Note: the PDK is modified. The flow below ran on ASAP7 with modified .lib files, in which the cells' delays, pin capacitances and power were randomly rescaled. The results are therefore not those of the original ASAP7. The other PDK files (.lef, .gds, wire RC) are unchanged.

[config.mk]
export PLATFORM = asap7
export DESIGN_NAME = logic_arbiter
export DESIGN_NICKNAME = d
export VERILOG_FILES = /design/src/rtl/logic_arbiter.sv
export SDC_FILE = /design/constraint.sdc
export NUM_CORES = 1
export LEC_CHECK = 0
export BUFFER_PORTS_ARGS = -buffer_cell BUFx3_ASAP7_75t_R
export CORE_MARGIN = 1
export CORE_UTILIZATION = 47
export CORNER = TC
export DETAILED_ROUTE_END_ITERATION = 16
export GPL_TIMING_DRIVEN = 0
export PLACE_DENSITY = 0.91
export SLEW_MARGIN = 20
export SYNTH_ARGS = -nofsm -noshare
export SYNTH_HDL_FRONTEND = slang
export SYNTH_SLANG_ARGS = --single-unit
export TC_NLDM_LIB_FILES = /design/modified/asap7sc7p5t_AO_RVT_TT_nldm_211120.lib /design/modified/asap7sc7p5t_INVBUF_RVT_TT_nldm_220122.lib /design/modified/asap7sc7p5t_OA_RVT_TT_nldm_211120.lib /design/modified/asap7sc7p5t_SIMPLE_RVT_TT_nldm_211120.lib /design/modified/asap7sc7p5t_SEQ_RVT_TT_nldm_220123.lib
[constraint.sdc]
# times in ps, capacitances in fF
create_clock -name clk -period 860 [get_ports clk]
set_input_delay 129 -clock clk [delete_from_list [all_inputs] [get_ports clk]]
set_output_delay 129 -clock clk [all_outputs]
set_load 2 [all_outputs]
[src/rtl/logic_arbiter.sv]
// Two-requester round-robin front end for a shared combinational logic unit.
// Results are registered, so no combinational path runs from requester inputs to res_*.
module logic_arbiter #(
  parameter int OPD_LENGTH = 32
) (
  input  logic                  clk,
  input  logic                  rst_n,
  input  logic                  req0_valid,
  input  logic                  req1_valid,
  output logic                  req0_ready,
  output logic                  req1_ready,
  input  logic [OPD_LENGTH-1:0] req0_opd1,
  input  logic [OPD_LENGTH-1:0] req0_opd2,
  input  logic [3:0]            req0_op,
  input  logic [OPD_LENGTH-1:0] req1_opd1,
  input  logic [OPD_LENGTH-1:0] req1_opd2,
  input  logic [3:0]            req1_op,
  output logic [OPD_LENGTH-1:0] lu_opd1,
  output logic [OPD_LENGTH-1:0] lu_opd2,
  output logic [3:0]            lu_op,
  input  logic [OPD_LENGTH-1:0] lu_result,
  output logic                  res_valid,
  input  logic                  res_ready,
  output logic [OPD_LENGTH-1:0] res_data,
  output logic                  res_id,
  output logic                  res_err,
  output logic [15:0]           op_count
);

  logic prio_r;
  logic sel_s;
  logic sel_valid_s;
  logic slot_free_s;
  logic accept_s;

  // Only the low three op bits select the function; bit 3 is ignored.
  function automatic logic op_is_valid(input logic [2:0] op);
    case (op)
      3'b111, 3'b110, 3'b100, 3'b000, 3'b001: op_is_valid = 1'b1;
      default:                                op_is_valid = 1'b0;
    endcase
  endfunction

  // Requester selection: a lone requester wins, otherwise the priority pointer decides.
  always_comb begin
    sel_s = prio_r;
    case ({req1_valid, req0_valid})
      2'b01:   sel_s = 1'b0;
      2'b10:   sel_s = 1'b1;
      default: sel_s = prio_r;
    endcase
  end

  // Steer the selected requester onto the shared logic unit.
  always_comb begin
    lu_opd1 = req0_opd1;
    lu_opd2 = req0_opd2;
    lu_op   = req0_op;
    if (sel_s) begin
      lu_opd1 = req1_opd1;
      lu_opd2 = req1_opd2;
      lu_op   = req1_op;
    end else begin
      lu_opd1 = req0_opd1;
      lu_opd2 = req0_opd2;
      lu_op   = req0_op;
    end
  end

  assign sel_valid_s = sel_s ? req1_valid : req0_valid;
  assign slot_free_s = !res_valid || res_ready;
  // Ready is gated by rst_n so nothing is granted while reset is asserted.
  assign req0_ready  = rst_n && !sel_s && req0_valid && slot_free_s;
  assign req1_ready  = rst_n &&  sel_s && req1_valid && slot_free_s;
  assign accept_s    = req0_ready || req1_ready;

  // Result register, priority pointer and accepted-operation counter.
  always_ff @(posedge clk or negedge rst_n) begin
    if (!rst_n) begin
      res_valid <= 1'b0;
      res_data  <= {OPD_LENGTH{1'b0}};
      res_id    <= 1'b0;
      res_err   <= 1'b0;
      prio_r    <= 1'b0;
      op_count  <= 16'd0;
    end else if (accept_s) begin
      res_valid <= 1'b1;
      res_id    <= sel_s;
      prio_r    <= !sel_s;
      op_count  <= op_count + 16'd1;
      if (op_is_valid(lu_op[2:0])) begin
        res_data <= lu_result;
        res_err  <= 1'b0;
      end else begin
        res_data <= {OPD_LENGTH{1'b0}};
        res_err  <= 1'b1;
      end
    end else if (res_ready) begin
      res_valid <= 1'b0;
    end
  end

endmodule
[asap7_excerpts/config.mk]
# Some lines of asap7/config.mk
# The design's config.mk overrides what is set with ?=.
export DONT_USE_CELLS          = *x1p*_ASAP7* *xp*_ASAP7*
export DONT_USE_CELLS          += SDF* ICG*
export IO_PLACER_H             ?= M4
export IO_PLACER_V             ?= M5
export MIN_ROUTING_LAYER       ?= M2
export MIN_CLK_ROUTING_LAYER   ?= M4
export MAX_ROUTING_LAYER       ?= M7
[asap7_excerpts/tech.lef]
# Some lines of asap7/lef/asap7_tech_1x_201209.lef
LAYER M1
  TYPE ROUTING ;
  DIRECTION VERTICAL ;
  PITCH 0.036 ;
  WIDTH 0.018 ;
END M1
LAYER M2
  TYPE ROUTING ;
  DIRECTION HORIZONTAL ;
  WIDTH 0.018 ;
  PITCH 0.045 0.036 ;
END M2
LAYER M3
  TYPE ROUTING ;
  DIRECTION VERTICAL ;
  PITCH 0.036 ;
  WIDTH 0.018 ;
END M3
LAYER M4
  TYPE ROUTING ;
  DIRECTION HORIZONTAL ;
  PITCH 0.048 ;
  WIDTH 0.024 ;
END M4
LAYER M5
  TYPE ROUTING ;
  DIRECTION VERTICAL ;
  PITCH 0.048 ;
  WIDTH 0.024 ;
END M5
LAYER M6
  TYPE ROUTING ;
  DIRECTION HORIZONTAL ;
  PITCH 0.064 ;
  WIDTH 0.032 ;
END M6
LAYER M7
  TYPE ROUTING ;
  DIRECTION VERTICAL ;
  PITCH 0.064 ;
  WIDTH 0.032 ;
  TYPE ROUTING ;
  DIRECTION VERTICAL ;
END M7
# Some lines of asap7/lef/asap7sc7p5t_28_R_1x_220121a.lef
SITE asap7sc7p5t
  CLASS CORE ;
  SIZE 0.054 BY 0.270 ;
END asap7sc7p5t
[asap7_excerpts/setRC.tcl]
# Some lines of asap7/setRC.tcl
# Resistance in kohm and capacitance in fF, per um of wire. Final timing uses extracted values instead.
set_layer_rc -layer M2 -resistance 4.62311E-02 -capacitance 1.84542E-01
set_layer_rc -layer M3 -resistance 3.63251E-02 -capacitance 1.53955E-01
set_layer_rc -layer M4 -resistance 2.03083E-02 -capacitance 1.89434E-01
set_layer_rc -layer M5 -resistance 1.93005E-02 -capacitance 1.71593E-01
set_layer_rc -layer M6 -resistance 1.18619E-02 -capacitance 1.76146E-01
set_layer_rc -layer M7 -resistance 1.25311E-02 -capacitance 1.47030E-01
set_wire_rc -signal -resistance 3.23151E-02 -capacitance 1.73323E-01
set_wire_rc -clock -resistance 5.13971E-02 -capacitance 1.44549E-01
[asap7_excerpts/modified/cells.lib]
/* modified .lib: these are not the original PDK's values */
/* An excerpt, not the whole library; the values are the modified ones that the flow read. It holds,
   for a selection of cell families, the type with the most instances after synthesis of the first
   run. It also covers part of the worst setup path after layout of the first run. Delay tables are
   given for some arcs of that path, cut to the rows and columns near its slews and loads. Where
   several tables fit an arc's edges, the slowest sets its delay; tables that set no delay on this
   path are left out. Further tables are examples, with their first few index points only. Units and
   nominal conditions, the same in each file, are given once. Other cells, attributes and tables are
   omitted. */
/* /design/modified/asap7sc7p5t_AO_RVT_TT_nldm_211120.lib (modified) */
library (asap7sc7p5t_AO_RVT_TT_nldm_211120) {
  delay_model : table_lookup;
  capacitive_load_unit (1,ff);
  leakage_power_unit : "1pW";
  time_unit : "1ps";
  voltage_unit : "1V";
  nom_voltage : 0.7;
  lu_table_template (delay_template_7x7_x1) {
    variable_1 : input_net_transition;
    variable_2 : total_output_net_capacitance;
  }
  power_lut_template (power_template_7x7_x1) {
    variable_1 : input_transition_time;
    variable_2 : total_output_net_capacitance;
  }
  cell (AO21x1_ASAP7_75t_R) {
    area : 0.08748;
    leakage_power () {
      value : 110.413;
    }
    pin (Y) {
      direction : output;
      function : "(A1 * A2) + (B)";
      timing () {
        related_pin : "B";
        timing_sense : positive_unate;
        timing_type : combinational;
        when : "(!A1 * A2)";
        cell_fall (delay_template_7x7_x1) {
          index_1 ("5, 10");
          index_2 ("0.72, 1.44");
          values ( \
            "22.2667, 25.5315", \
            "23.6025, 26.8676" \
          );
        }
      }
      internal_power () {
        related_pin : "B";
        when : "(!A1 * !A2)";
        rise_power (power_template_7x7_x1) {
          index_1 ("5, 10, 20");
          index_2 ("0.72, 1.44");
          values ( \
            "0.0727718, 0.0756907", \
            "0.0697766, 0.0725306", \
            "0.0668419, 0.069163" \
          );
        }
      }
    }
    pin (A1) {
      direction : input;
      capacitance : 0.494862;
    }
    pin (A2) {
      direction : input;
      capacitance : 0.507318;
    }
    pin (B) {
      direction : input;
      capacitance : 0.507956;
    }
  }
}
/* /design/modified/asap7sc7p5t_INVBUF_RVT_TT_nldm_220122.lib (modified) */
library (asap7sc7p5t_INVBUF_RVT_TT_nldm_211120) {
  lu_table_template (delay_template_7x7_x1) {
    variable_1 : input_net_transition;
    variable_2 : total_output_net_capacitance;
  }
  cell (BUFx2_ASAP7_75t_R) {
    area : 0.0729;
    leakage_power () {
      value : 85.9484;
    }
    pin (Y) {
      direction : output;
      function : "A";
    }
    pin (A) {
      direction : input;
      capacitance : 0.480851;
    }
  }
  cell (BUFx3_ASAP7_75t_R) {
    area : 0.08748;
    pin (Y) {
      direction : output;
      function : "A";
      timing () {
        related_pin : "A";
        timing_sense : positive_unate;
        timing_type : combinational;
        cell_fall (delay_template_7x7_x1) {
          index_1 ("10, 20");
          index_2 ("1.44, 2.88, 5.76");
          values ( \
            "23.0995, 25.9137, 30.6477", \
            "27.7484, 30.5379, 35.2457" \
          );
        }
      }
    }
    pin (A) {
      direction : input;
      capacitance : 0.566631;
    }
  }
  cell (BUFx6f_ASAP7_75t_R) {
    area : 0.1458;
    pin (Y) {
      direction : output;
      function : "A";
      timing () {
        related_pin : "A";
        timing_sense : positive_unate;
        timing_type : combinational;
        cell_rise (delay_template_7x7_x1) {
          index_1 ("5, 10");
          index_2 ("5.76, 11.52");
          values ( \
            "21.5591, 26.9173", \
            "23.7339, 29.0997" \
          );
        }
      }
    }
    pin (A) {
      direction : input;
      capacitance : 1.08258;
    }
  }
  cell (INVx1_ASAP7_75t_R) {
    area : 0.04374;
    leakage_power () {
      value : 55.2515;
    }
    pin (Y) {
      direction : output;
      function : "!A";
    }
    pin (A) {
      direction : input;
      capacitance : 0.663323;
    }
  }
  cell (INVx3_ASAP7_75t_R) {
    area : 0.0729;
    pin (Y) {
      direction : output;
      function : "!A";
      timing () {
        related_pin : "A";
        timing_sense : negative_unate;
        timing_type : combinational;
        cell_fall (delay_template_7x7_x1) {
          index_1 ("20, 40");
          index_2 ("2.88, 5.76, 11.52");
          values ( \
            "16.1521, 22.0063, 31.518", \
            "21.3475, 29.3854, 41.3928" \
          );
        }
      }
    }
    pin (A) {
      direction : input;
      capacitance : 1.89054;
    }
  }
}
/* /design/modified/asap7sc7p5t_OA_RVT_TT_nldm_211120.lib (modified) */
library (asap7sc7p5t_OA_RVT_TT_nldm_211120) {
  lu_table_template (delay_template_7x7_x1) {
    variable_1 : input_net_transition;
    variable_2 : total_output_net_capacitance;
  }
  cell (OAI21x1_ASAP7_75t_R) {
    area : 0.11664;
    leakage_power () {
      value : 105.064;
    }
    pin (Y) {
      direction : output;
      function : "(!A1 * !A2) + (!B)";
      timing () {
        related_pin : "A1";
        timing_sense : negative_unate;
        timing_type : combinational;
        cell_rise (delay_template_7x7_x1) {
          index_1 ("5, 10, 20");
          index_2 ("0.72, 1.44");
          values ( \
            "12.7079, 16.2131", \
            "14.5738, 18.1142", \
            "18.4441, 22.1683" \
          );
        }
      }
    }
    pin (A1) {
      direction : input;
      capacitance : 0.990036;
    }
    pin (A2) {
      direction : input;
      capacitance : 0.847722;
    }
    pin (B) {
      direction : input;
      capacitance : 1.11311;
    }
  }
}
/* /design/modified/asap7sc7p5t_SIMPLE_RVT_TT_nldm_211120.lib (modified) */
library (asap7sc7p5t_SIMPLE_RVT_TT_nldm_211120) {
  lu_table_template (delay_template_7x7_x1) {
    variable_1 : input_net_transition;
    variable_2 : total_output_net_capacitance;
  }
  power_lut_template (power_template_7x7_x1) {
    variable_1 : input_transition_time;
    variable_2 : total_output_net_capacitance;
  }
  cell (AND2x2_ASAP7_75t_R) {
    area : 0.08748;
    leakage_power () {
      value : 86.8759;
    }
    pin (Y) {
      direction : output;
      function : "(A * B)";
      timing () {
        related_pin : "B";
        timing_sense : positive_unate;
        timing_type : combinational;
        cell_fall (delay_template_7x7_x1) {
          index_1 ("20, 40, 80");
          index_2 ("1.44, 2.88");
          values ( \
            "21.2041, 23.8936", \
            "26.8244, 29.6072", \
            "34.7405, 37.7052" \
          );
        }
      }
      internal_power () {
        related_pin : "B";
        rise_power (power_template_7x7_x1) {
          index_1 ("5, 10, 20");
          index_2 ("1.44, 2.88, 5.76");
          values ( \
            "0.0998053, 0.104324, 0.10895", \
            "0.0978775, 0.102346, 0.107079", \
            "0.0944051, 0.0969986, 0.101126" \
          );
        }
      }
    }
    pin (A) {
      direction : input;
      capacitance : 0.425327;
    }
    pin (B) {
      direction : input;
      capacitance : 0.463163;
    }
  }
  cell (MAJx2_ASAP7_75t_R) {
    area : 0.13122;
    leakage_power () {
      value : 188.775;
    }
    pin (Y) {
      direction : output;
      function : "(A * B) + (A * C) + (B * C)";
      timing () {
        related_pin : "B";
        timing_sense : positive_unate;
        timing_type : combinational;
        when : "(A * !C)";
        cell_fall (delay_template_7x7_x1) {
          index_1 ("20, 40");
          index_2 ("1.44, 2.88");
          values ( \
            "52.9484, 58.6702", \
            "63.1442, 68.8108" \
          );
        }
      }
    }
    pin (A) {
      direction : input;
      capacitance : 0.555785;
    }
    pin (B) {
      direction : input;
      capacitance : 1.04877;
    }
    pin (C) {
      direction : input;
      capacitance : 0.891879;
    }
  }
  cell (NAND3x1_ASAP7_75t_R) {
    area : 0.16038;
    leakage_power () {
      value : 134.534;
    }
    pin (Y) {
      direction : output;
      function : "(!A) + (!B) + (!C)";
      timing () {
        related_pin : "A";
        timing_sense : negative_unate;
        timing_type : combinational;
        cell_rise (delay_template_7x7_x1) {
          index_1 ("5, 10, 20");
          index_2 ("0.72, 1.44");
          values ( \
            "14.5795, 19.368", \
            "17.0374, 21.8533", \
            "22.0699, 27.0625" \
          );
        }
      }
    }
    pin (A) {
      direction : input;
      capacitance : 1.26771;
    }
    pin (B) {
      direction : input;
      capacitance : 1.23512;
    }
    pin (C) {
      direction : input;
      capacitance : 1.18384;
    }
  }
  cell (NOR2x1_ASAP7_75t_R) {
    area : 0.08748;
    leakage_power () {
      value : 95.1928;
    }
    pin (Y) {
      direction : output;
      function : "(!A * !B)";
      timing () {
        related_pin : "A";
        timing_sense : negative_unate;
        timing_type : combinational;
        cell_rise (delay_template_7x7_x1) {
          index_1 ("5, 10, 20");
          index_2 ("0.72, 1.44");
          values ( \
            "11.8701, 15.4584", \
            "13.7931, 17.4097", \
            "16.8464, 20.8708" \
          );
        }
      }
    }
    pin (A) {
      direction : input;
      capacitance : 0.991346;
    }
    pin (B) {
      direction : input;
      capacitance : 1.00701;
    }
  }
  cell (OR3x1_ASAP7_75t_R) {
    area : 0.08748;
    leakage_power () {
      value : 69.1505;
    }
    pin (Y) {
      direction : output;
      function : "(A) + (B) + (C)";
      timing () {
        related_pin : "A";
        timing_sense : positive_unate;
        timing_type : combinational;
        cell_rise (delay_template_7x7_x1) {
          index_1 ("5, 10");
          index_2 ("0.72, 1.44, 2.88");
          values ( \
            "13.9699, 17.1832, 23.2897", \
            "15.7294, 18.9366, 25.0528" \
          );
        }
      }
    }
    pin (A) {
      direction : input;
      capacitance : 0.603339;
    }
    pin (B) {
      direction : input;
      capacitance : 0.564123;
    }
    pin (C) {
      direction : input;
      capacitance : 0.564415;
    }
  }
  cell (TIEHIx1_ASAP7_75t_R) {
    area : 0.04374;
    leakage_power () {
      value : 0.534868;
    }
    pin (H) {
      direction : output;
      function : "1";
    }
  }
  cell (XNOR2x2_ASAP7_75t_R) {
    area : 0.16038;
    leakage_power () {
      value : 208.153;
    }
    pin (Y) {
      direction : output;
      function : "(A * B) + (!A * !B)";
      timing () {
        related_pin : "A";
        timing_sense : positive_unate;
        timing_type : combinational;
        when : "B";
        cell_rise (delay_template_7x7_x1) {
          index_1 ("5, 10, 20");
          index_2 ("1.44, 2.88, 5.76");
          values ( \
            "29.2708, 34.2107, 42.6939", \
            "30.8141, 35.7533, 44.2383", \
            "33.8191, 38.7419, 47.1954" \
          );
        }
      }
    }
    pin (A) {
      direction : input;
      capacitance : 0.865663;
    }
    pin (B) {
      direction : input;
      capacitance : 0.83691;
    }
  }
}
/* /design/modified/asap7sc7p5t_SEQ_RVT_TT_nldm_220123.lib (modified) */
library (asap7sc7p5t_SEQ_RVT_TT_nldm_220123) {
  lu_table_template (delay_template_7x7) {
    variable_1 : input_net_transition;
    variable_2 : total_output_net_capacitance;
  }
  power_lut_template (passive_power_template_7x1) {
    variable_1 : input_transition_time;
  }
  cell (DFFASRHQNx1_ASAP7_75t_R) {
    area : 0.37908;
    leakage_power () {
      value : 158.705;
    }
    pin (QN) {
      direction : output;
      function : "IQN";
      timing () {
        related_pin : "CLK";
        timing_sense : non_unate;
        timing_type : rising_edge;
        cell_rise (delay_template_7x7) {
          index_1 ("5, 10");
          index_2 ("0.72, 1.44");
          values ( \
            "50.2603, 55.3431", \
            "51.9505, 57.0317" \
          );
        }
      }
    }
    pin (CLK) {
      direction : input;
      capacitance : 0.388835;
      internal_power () {
        when : "(!D * !RESETN * !SETN * !QN)";
        rise_power (passive_power_template_7x1) {
          index_1 ("5, 10, 20");
          values ( \
            "0.216281, 0.213927, 0.209975" \
          );
        }
      }
    }
    pin (D) {
      direction : input;
      capacitance : 0.47181;
    }
    pin (RESETN) {
      direction : input;
      capacitance : 0.621424;
    }
    pin (SETN) {
      direction : input;
      capacitance : 0.906738;
    }
    ff (IQN,IQNN) {
      clear : "!SETN";
      clocked_on : "CLK";
      next_state : "!D";
      preset : "!RESETN";
    }
  }
}
# results with the modified .lib
# Word-level counts from Yosys, hierarchy flattened
# Index checks and enable logic that the tools add are counted.
[totals]
reg_bits = 52
out_inout_bits = 121
input_bits = 173
[classes]
muxes = 10
n_addsub = 1
n_reduce_logical = 13
n_eq_ne = 6
[ops]
columns = ["cell", "n"]
rows = [
  ["32-bit 2-to-1 mux", 3],
  ["16-bit by 1-bit adder with 16-bit output (second input constant)", 1],
  ["3-bit equality test (second input constant)", 3],
  ["1-bit logical AND", 6],
  ["1-bit 2-to-1 mux", 5],
  ["5-bit OR reduction", 1],
  ["4-bit 2-to-1 mux", 1],
  ["3-bit by 1-bit equality test with 1-bit output (second input constant)", 1],
  ["3-bit zero test", 1],
  ["2-bit by 1-bit equality test with 1-bit output (second input constant)", 1],
  ["2-bit equality test (second input constant)", 1],
  ["1-bit zero test", 2],
  ["1-bit logical OR", 2],
  ["1-bit case mux with 2 select lines", 1],
  ["2-bit nonzero test", 1],
]

# Logic depth before layout (Yosys ltp)
# Gate-level depths: netlist of the first run.
[depth]
ltp_word = 9
mapped_depth = 9

# Worst setup path after synthesis of the first run
# Ideal clock, no wire load.
[synth_timing]
path_kind = "input to output"
from = "in req1_valid"
to = "out lu_opd1[0]"
slack_ps = 379.0
t_required_ps = 731.0
stages = 7
arrival_ps = 352.0
path_cell_list = "BUFx6f -> INVx3 -> MAJx2 -> BUFx2 -> BUFx2 -> AND2x2 -> AO21x1"
[synth_between]
elab_chain_len = 3
elab_cells_between_ends = 4
classes_between = "eq/ne: 2; mux: 2"
[synth_rtl]
columns = ["item", "line", "text"]
rows = [
  ["from (decl)", "9", "input logic req1_valid,"],
  ["2-bit equality test or 2-bit by 1-bit equality test with 1-bit output (tied branches)", "47", "case ({req1_valid, req0_valid})"],
  ["1-bit case mux with 2 select lines (*)", "47", ""],
  ["32-bit 2-to-1 mux (*)", "59", "if (sel_s) begin"],
  ["to (decl)", "18", "output logic [OPD_LENGTH-1:0] lu_opd1,"],
]
# Mark *: on every way between the ends. The rest lies on a longest branch, timed or not.

# Worst setup path after layout of the first run
[layout_timing]
from = "in req1_valid"
to = "out lu_opd2[25]"
[layout_between]
elab_chain_len = 3
elab_cells_between_ends = 4
classes_between = "eq/ne: 2; mux: 2"
[layout_rtl]
columns = ["item", "line", "text"]
rows = [
  ["2-bit equality test or 2-bit by 1-bit equality test with 1-bit output (tied branches)", "47", ""],
  ["1-bit case mux with 2 select lines (*)", "47", ""],
  ["32-bit 2-to-1 mux (*)", "59", ""],
  ["to (decl)", "19", "output logic [OPD_LENGTH-1:0] lu_opd2,"],
]
# Marks and branches as above.

# Use of the excerpt's cells after synthesis of the first run
[synth_cells_by_type]
columns = ["cell_type", "n", "area_um2"]
rows = [
  ["AND2x2", 101, 8.835],
  ["AO21x1", 100, 8.748],
  ["INVx1", 54, 2.362],
  ["DFFASRHQNx1", 52, 19.712],
  ["BUFx2", 27, 1.968],
  ["XNOR2x2", 12, 1.925],
  ["BUFx6f", 6, 0.875],
  ["NOR2x1", 6, 0.525],
  ["OR3x1", 6, 0.525],
  ["OAI21x1", 5, 0.583],
  ["NAND3x1", 2, 0.321],
  ["MAJx2", 2, 0.262],
  ["INVx3", 1, 0.073],
  ["TIEHIx1", 1, 0.044],
  ["other types (16)", 59, 6.430],
  ["all cells", 434, 53.188],
]

# Slew, load and delay along the final worst setup path of the first run
# Loads are pin plus wire capacitance. Wire resistance can move a delay away from a plain table lookup.
[layout_path_start]
path_kind = "input to output"
port_arrival_ps = 129.0
[layout_arcs]
columns = ["cell_type", "pins", "edges", "wire_delay_in_ps", "input_slew_ps", "fanout", "load_fF", "cell_delay_ps", "out_arrival_ps"]
rows = [
  ["BUFx6f", "A to Y", "rise to rise", 0.1, 0.3, 10, 9.82, 22.8, 151.9],
  ["INVx3", "A to Y", "rise to fall", 1.2, 24.9, 6, 4.32, 20.5, 173.6],
  ["MAJx2", "B to Y", "fall to fall", 0.2, 23.8, 3, 2.64, 59.5, 233.3],
  ["BUFx2", "A to Y", "fall to fall", 0.3, 27.9, 10, 6.00, 43.9, 277.6],
  ["BUFx2", "A to Y", "fall to fall", 0.4, 32.4, 10, 6.66, 47.2, 325.1],
  ["AND2x2", "B to Y", "fall to fall", 0.8, 35.6, 1, 0.56, 23.9, 349.8],
  ["AO21x1", "B to Y", "fall to fall", 0.0, 6.8, 1, 1.40, 25.7, 375.5],
  ["BUFx3", "A to Y", "fall to fall", 0.3, 16.1, 1, 2.28, 27.5, 403.2],
]
[layout_capture]
arrival_ps = 403.5
t_required_ps = 731.0
slack_ps = 327.5

# results with the modified .lib
==> flow_summary.yaml, run 1 <==
routing:
  drt-total-wl_mm: 1.89
  ant_nets: 0
  wl_per_cell_um: 2.19
  first_iter_violations: 61
  drt-vias-per-instance: 6.27
  dr.pass1.iters: 4
  drc: 0
  via_count: 5405
die:
  die_y_um: 12.6
  die_w_um: 12.6
  start_util_pct: 47.7
  die-area_um2: 160
  num_rows: 39
  core_area_um2: 111
  pin_count: 294
outcome:
  status: "finished, final reports clean"
sta:
  fmax_mhz: 1880
  report.final.hold_viol_count: 0
  post-route-period-util_pct: 61.9
  worst_slew_pin_slew_ps: 179
  fin_tns_setup_ps: 0
  setup_viol: 0
  max_slew_margin_pct: 43.9
  finalMaxSlewViolations: 0
  clock_skew_ps: 8.01
  rsz0062_at_grt: "false"
  fin_crit_ps: 533
synthesis:
  ys_ff_latch: 52
  synthTopCellsByArea: "DFFASRHQNx1 (37%), AND2x2 (17%), AO21x1 (16%)"
  synthTopCellsByCount: "AND2x2 (101), AO21x1 (100), INVx1 (54), DFFASRHQNx1 (52), AND3x2 (30)"
  synth_most_common_cell: "AND2x2"
  yosys.area.top_type: "DFFASRHQNx1"
  yosys_most_used_dff: "DFFASRHQNx1"
  synth_seq_area_share_pct: 37.1
  syn_inst: 434
  syn_area_per_cell_um2: 0.123
  synth_cell_types: 30
  synthesis.area_um2: 53.2
  synthDominantCellAreaShare_pct: 37.1
  postSynth.asyncResetShare_pct: 100
  ys_warn_count: 1
worst_setup_path:
  reg2reg_slack_ps: 486
  end_kind: "primary output"
  worst_setup_path_start_kind: "primary input"
  crit_type: "primary input to primary output"
  required_ps: 731
  worst-path-max-fanout: 10
  worst_ep_arrival_time_ps: 404
layout:
  fill_cells: 584
  antenna_cells: 0
  nets: 956
  fin_cells: 862
  fin_util_pct: 75.3
  drive_gt1_share_pct: 62.9
  fin_area_um2: 83.9
  area_delta_synth_final_pct: 57.7
power:
  powerDensity_nw_per_um2: 3010
  power_w: 0.000252
  p_leak_nw: 49.4
  vdd_drop_max_v: 0.00126
clocking:
  h-tree-depth: 2
  cts_buffers: 5
  cts_resized: 0
  clk_latency_ps: 72
  clkSinkCount: 52
  clock_path_buffers: 2
  holdBufCountCts: 0
  clkTransAtPathRegs_ps: 52
  cts_root_buf: "BUFx2"
  cts_tree: "built"
  cts_setup_buffers: 0
placement:
  hpwl_mm: 1.65
  portBuffers: 291
  post_dp_cell_area_um2: 83.1
  placedCellCount: 854
  gp_congestion: 0.605
flow_run:
  cap_violations: 0
global_routing:
  grt_max_degree: 55
  grt_pass1_wl_mm: 2.83
  grt_pass1_vias: 5346
  grt_overflow: 0
  grtUsageTotal_pct: 13.9
worst_hold_path:
  hold_path.class: "flip-flop to flip-flop"
## layout make-up
| class | count | area [um2] | share of cell area (%) |
|---|---|---|---|
| buffer | 33 | 2.84 | 3.39 |
| inverter | 57 | 2.60 | 3.09 |
| sequential | 52 | 19.7 | 23.5 |
| tie | 52 | 2.27 | 2.71 |
| clock buffer | 7 | 0.642 | 0.765 |
| timing repair buffer | 291 | 25.5 | 30.3 |
| clock inverter | 1 | 0.102 | 0.122 |
| multi-input combinational | 291 | 28.0 | 33.4 |
| tap | 78 | 2.27 | 2.71 |
## path summary, 6_finish.rpt
check,start,end,cells past startpoint
worst max-delay path,req1_valid,lu_opd2[25],8
worst min-delay path,res_id$_DFFE_PN0P_,res_id$_DFFE_PN0P_,1
worst max register to register,prio_r$_DFFE_PN0P_,res_data[27]$_DFFE_PN0P_,6
worst min register to register,res_id$_DFFE_PN0P_,res_id$_DFFE_PN0P_,1
max in group asynchronous,rst_n,op_count[8]$_DFFE_PN0P_,1
min in group asynchronous,rst_n,res_data[30]$_DFFE_PN0P_,1
## cell families (layout without fill, tap and decap cells)
family                   Yosys count  count (layout)  synth area share, %
AND/OR/NAND/NOR                  164             164                 28.8
XOR/XNOR                          12              12                 3.62
adder cells (fa/ha/maj)            2               2                0.493
flip-flops                        52              52                 37.1
buffers and inverters             90             389                 10.2
other                              1              52               0.0822
AO/OA/AOI/OAI                    113             113                 19.7
## registers in the layout, summed over array words and instances, names as in the netlist
signal / count
res_err: 1
res_id: 1
res_valid: 1
prio_r: 1
op_count: 16
res_data: 32
## layout by cell type, fill, tap and decap left out, types with 2 or more instances in the layout
cell / instances
BUFx3: 291
AND2x2: 101
AO21x1: 100
INVx1: 54
DFFASRHQNx1: 52
TIEHIx1: 52
BUFx2: 33
AND3x2: 30
XNOR2x2: 12
BUFx6f: 6
OR3x1: 6
NOR2x1: 6
OR2x2: 5
AND3x1: 5
OAI21x1: 5
OA211x2: 4
OR5x1: 3
INVx5: 2
MAJx2: 2
NAND3x1: 2
NAND2x1: 2
## power breakdown
group | internal, W | leakage [nW] | switching (W) | total, W
Sequential | 0.0000641 | 4.78 | 0.0000110 | 0.0000751
Combinational | 0.0000696 | 44.0 | 0.0000789 | 0.000149
Clock | 0.00000799 | 0.589 | 0.0000207 | 0.0000287
Total | 0.000142 | 49.4 | 0.000111 | 0.000252
## per-layer routing
layer,routed length [um],up-vias,GRT usage (%)
M4,326,171,8.34
M6,0,0,0
M7,0,-,0
M1,-,2035,-
M3,850,502,27.3
M2,516,2697,25.1
M5,195,0,8.23
## per-stage QoR
stage | hold WS, ps | worst slack [ps]
after global routing | 58.3 | 316
after global placement | 56.8 | 331
final | 56.1 | 327
after floorplan | 55.4 | 379
after detailed placement | 58.4 | 328
after CTS | 56.5 | 327
## worst max-delay path, stage by stage
cell	delay (ps)
BUFx6f	23
INVx3	21
MAJx2	60
BUFx2	44
BUFx2	47
AND2x2	24
AO21x1	26
BUFx3	27
Power figures use the tool's default switching activity.
==> run 2, diff against run 1 <==
--- a/config.mk
+++ b/config.mk
@@ -5,13 +5,14 @@
 export SDC_FILE = /design/constraint.sdc
 export NUM_CORES = 1
 export LEC_CHECK = 0
+export ABC_AREA = 1
 export BUFFER_PORTS_ARGS = -buffer_cell BUFx3_ASAP7_75t_R
 export CORE_MARGIN = 1
-export CORE_UTILIZATION = 47
+export CORE_UTILIZATION = 40
 export CORNER = TC
 export DETAILED_ROUTE_END_ITERATION = 16
 export GPL_TIMING_DRIVEN = 0
-export PLACE_DENSITY = 0.91
+export PLACE_DENSITY = 0.82
 export SLEW_MARGIN = 20
 export SYNTH_ARGS = -nofsm -noshare
 export SYNTH_HDL_FRONTEND = slang
==> constraint.sdc (replaced) <==
# times in ps, capacitances in fF
create_clock -name clk -period 480 [get_ports clk]
set_input_delay 72 -clock clk [delete_from_list [all_inputs] [get_ports clk]]
set_output_delay 72 -clock clk [all_outputs]
set_load 2 [all_outputs]
# results with the modified .lib
==> run 2 against run 1 <==
Compared with the run above:
- die area grew 21%
- total power grew 74%
- cell count grew 9.7%
- clock power grew 80%
- worst hold slack lost 45 ps
- synthesized cell count grew 17%
- sequential cell count is the same
- sequential power grew 68%
- largest power group unchanged
==> flow_summary.yaml, run 2 <==
outcome:
  status: "finished, final reports clean"
layout:
  multiInputGateArea_um2: 28.6
  most-common-layout-cells: "BUFx3 (297), INVx1 (125), NOR2x1 (75)"
  regMostFlops: "res_data"
  reg_top3: "res_data x32, op_count x16"
  largest_reg_flops: 32
  antenna_cells: 0
  nets: 1033
  drive_gt1_share_pct: 44.7
  regArea_um2: 19.7
  area_delta_synth_final_pct: 55.6
  final_common_cell: "BUFx3"
  fill_cells: 816
synthesis:
  synthesis.area_um2: 56.7
  synthDominantCellAreaShare_pct: 34.7
  synth_seq_area_share_pct: 34.7
  synthTopCellsByArea: "DFFASRHQNx1 (35%), NOR2x1 (12%), AOI21x1 (11%)"
  syn_area_per_cell_um2: 0.112
  ys_ff_latch: 52
  ys_warn_count: 1
  synthTopCellsByCount: "INVx1 (125), NOR2x1 (75), AO21x1 (68), AOI21x1 (52), DFFASRHQNx1 (52)"
  yosys.area.top_type: "DFFASRHQNx1"
  synth_cell_types: 22
  synth_most_common_cell: "INVx1"
  syn_inst: 506
  postSynth.asyncResetShare_pct: 100
  yosys_most_used_dff: "DFFASRHQNx1"
worst_setup_path:
  crit_type: "flip-flop to primary output"
  end_kind: "primary output"
  worst_setup_path_start_kind: "flip-flop"
  max_stage_delay_ps: 80
  path_cells: "OAI21x1 > AND2x4 > BUFx12f > BUFx2 > BUFx4f > NOR2x1 > AO21x1 > BUFx3"
  required_ps: 408
  slowest_stage: "DFFASRHQNx1"
  worst-path-max-fanout: 10
  worst_ep_arrival_time_ps: 391
sta:
  worst_slew_pin_slew_ps: 189
  max_slew_margin_pct: 40.8
  final.setup.worst_slack_ps: 17.1
  post-route-period-util_pct: 96.4
  rsz0062_at_grt: "false"
  fin_crit_ps: 463
  setup_viol: 0
  finalMaxSlewViolations: 0
  report.final.hold_viol_count: 0
  clock_skew_ps: 3.54
  fin_tns_setup_ps: 0
  fmax_mhz: 2160
routing:
  ant_nets: 0
  first_iter_violations: 146
  drt-vias-per-instance: 5.77
  dr.pass1.iters: 4
  drt-total-wl_mm: 1.70
  drc: 0
  via_count: 5458
  wl_per_cell_um: 1.80
power:
  swShare_pct: 45.0
  vdd_drop_max_v: 0.00188
  internal-power_w: 0.000241
  powerDensity_nw_per_um2: 4960
  p_leak_nw: 51.9
  pwr-share-seq_pct: 28.8
  power_switching_w: 0.000197
  combPwrFrac_pct: 59.4
  clkPwrFrac_pct: 11.8
clocking:
  h-tree-depth: 2
  holdBufCountCts: 0
  clkSinkCount: 52
  clkTransAtPathRegs_ps: 30
  cts_tree: "built"
  clock_path_buffers: 2
  cts_buffers: 5
  clk_latency_ps: 71
  cts_root_buf: "BUFx4"
global_routing:
  grt_pass1_wl_mm: 2.59
  grt_max_degree: 54
  grt_overflow: 0
  grt_pass1_vias: 5167
  grtUsageTotal_pct: 10.4
die:
  num_rows: 43
  pin_count: 294
  core_area_um2: 138
  start_util_pct: 41.1
  die_w_um: 13.9
  die_y_um: 13.9
  die-area_um2: 193
flow_run:
  cap_violations: 0
placement:
  dp_slack_ps: 4.29
  portBuffers: 293
  gp_congestion: 0.610
  hpwl_mm: 1.47
worst_hold_path:
  hold_path.class: "primary input to flip-flop"
==> run 2: cell count changes in the layout (fill, tap and decap cells not counted), moves of 12 or more <==
cell and change:
AND2x2 -94, INVx1 +71, NOR2x1 +69, AOI21x1 +51
AO21x1 -32, NAND2x1 +32, OA21x2 +32, AND3x2 -30
BUFx2 -13, XNOR2x2 -12
==> run 2: per-layer routing <==
layer  vias up  wire length, um  part of all wire, %  track usage [%]
M4         139              286                   17             5.64
M7           -                0                    0                0
M6           0                0                    0                0
M1        2186                -                    -                -
M3         472              673                   39             18.3
M2        2661              572                   34             22.0
M5           0              170                   10             6.27
==> run 2: timing repair <==
action | 4_1_cts | 5_1_grt
gates cloned | 0 | 0
endpoints found under the setup margin | 30 | 32
pin swaps | 1 | 1
setup buffers | 1 | 2
resized for setup | 4 | 0
==> run 2: worst paths after layout <==
kind / start / endpoint / slack, ps / cells after the start
min reg2reg: op_count[4]$_DFFE_PN0P_ / op_count[4]$_DFFE_PN0P_ / 56 / 1
min: res_ready / res_valid$_DFFE_PN0P_ / 12 / 2
max reg2reg: prio_r$_DFFE_PN0P_ / res_data[6]$_DFFE_PN0P_ / 102 / 8
max: prio_r$_DFFE_PN0P_ / lu_opd1[3] / 17 / 8
max in group asynchronous: rst_n / res_data[8]$_DFFE_PN0P_ / 409 / 1
min in group asynchronous: rst_n / res_data[26]$_DFFE_PN0P_ / 20 / 1
==> run 2: power groups by stage <==
stage / Clock [W] / Combinational, W / Sequential, W
6_report: 0.0000518 / 0.000260 / 0.000126
5_1_grt: 0.0000564 / 0.000275 / 0.000128
4_1_cts: 0.0000537 / 0.000262 / 0.000126
3_5_place_dp: 0 / 0.000261 / 0.000128
3_3_place_gp: 0 / 0.000259 / 0.000128
2_1_floorplan: 0 / 0.000162 / 0.000126
==> run 2: cell families after synthesis <==
| family | count (synthesis) | synth area share [%] |
|---|---|---|
| flip-flops | 52 | 34.7 |
| XOR/XNOR | 6 | 1.70 |
| other | 1 | 0.0771 |
| AND/OR/NAND/NOR | 130 | 20.2 |
| buffers and inverters | 158 | 14.9 |
| AO/OA/AOI/OAI | 159 | 28.4 |
==> run 2: final cells by class <==
class                           count  area share, %
Inverter                          128           6.41
Multi-Input combinational cell    295           32.4
Timing Repair Buffer              296           29.3
Clock buffer                        7          0.892
Buffer                             30           3.25
Tie cell                           52           2.58
Sequential cell                    52           22.3
Tap cell                           86           2.84
==> run 2: critical path: cells and delay by family (launching register included) <==
family,cells,cell delay [ps]
and+or+nand+nor,2,45
buffers and inverters,4,135
AOI/OAI and AO/OA,2,56
DFF,1,80
==> run 2: through the flow <==
step	power, W	std cells	utilization, %	hold WS [ps]	instance area, um2
after floorplan	0.000288	557	-	51.3	59.0
after global placement	0.000387	936	63.2	56.9	87.1
after detailed placement	0.000389	936	63.2	57.8	87.1
after CTS	0.000442	944	63.9	10.2	88.1
after global routing	0.000460	946	64.0	8.47	88.3
final	0.000438	946	64.0	11.5	88.3
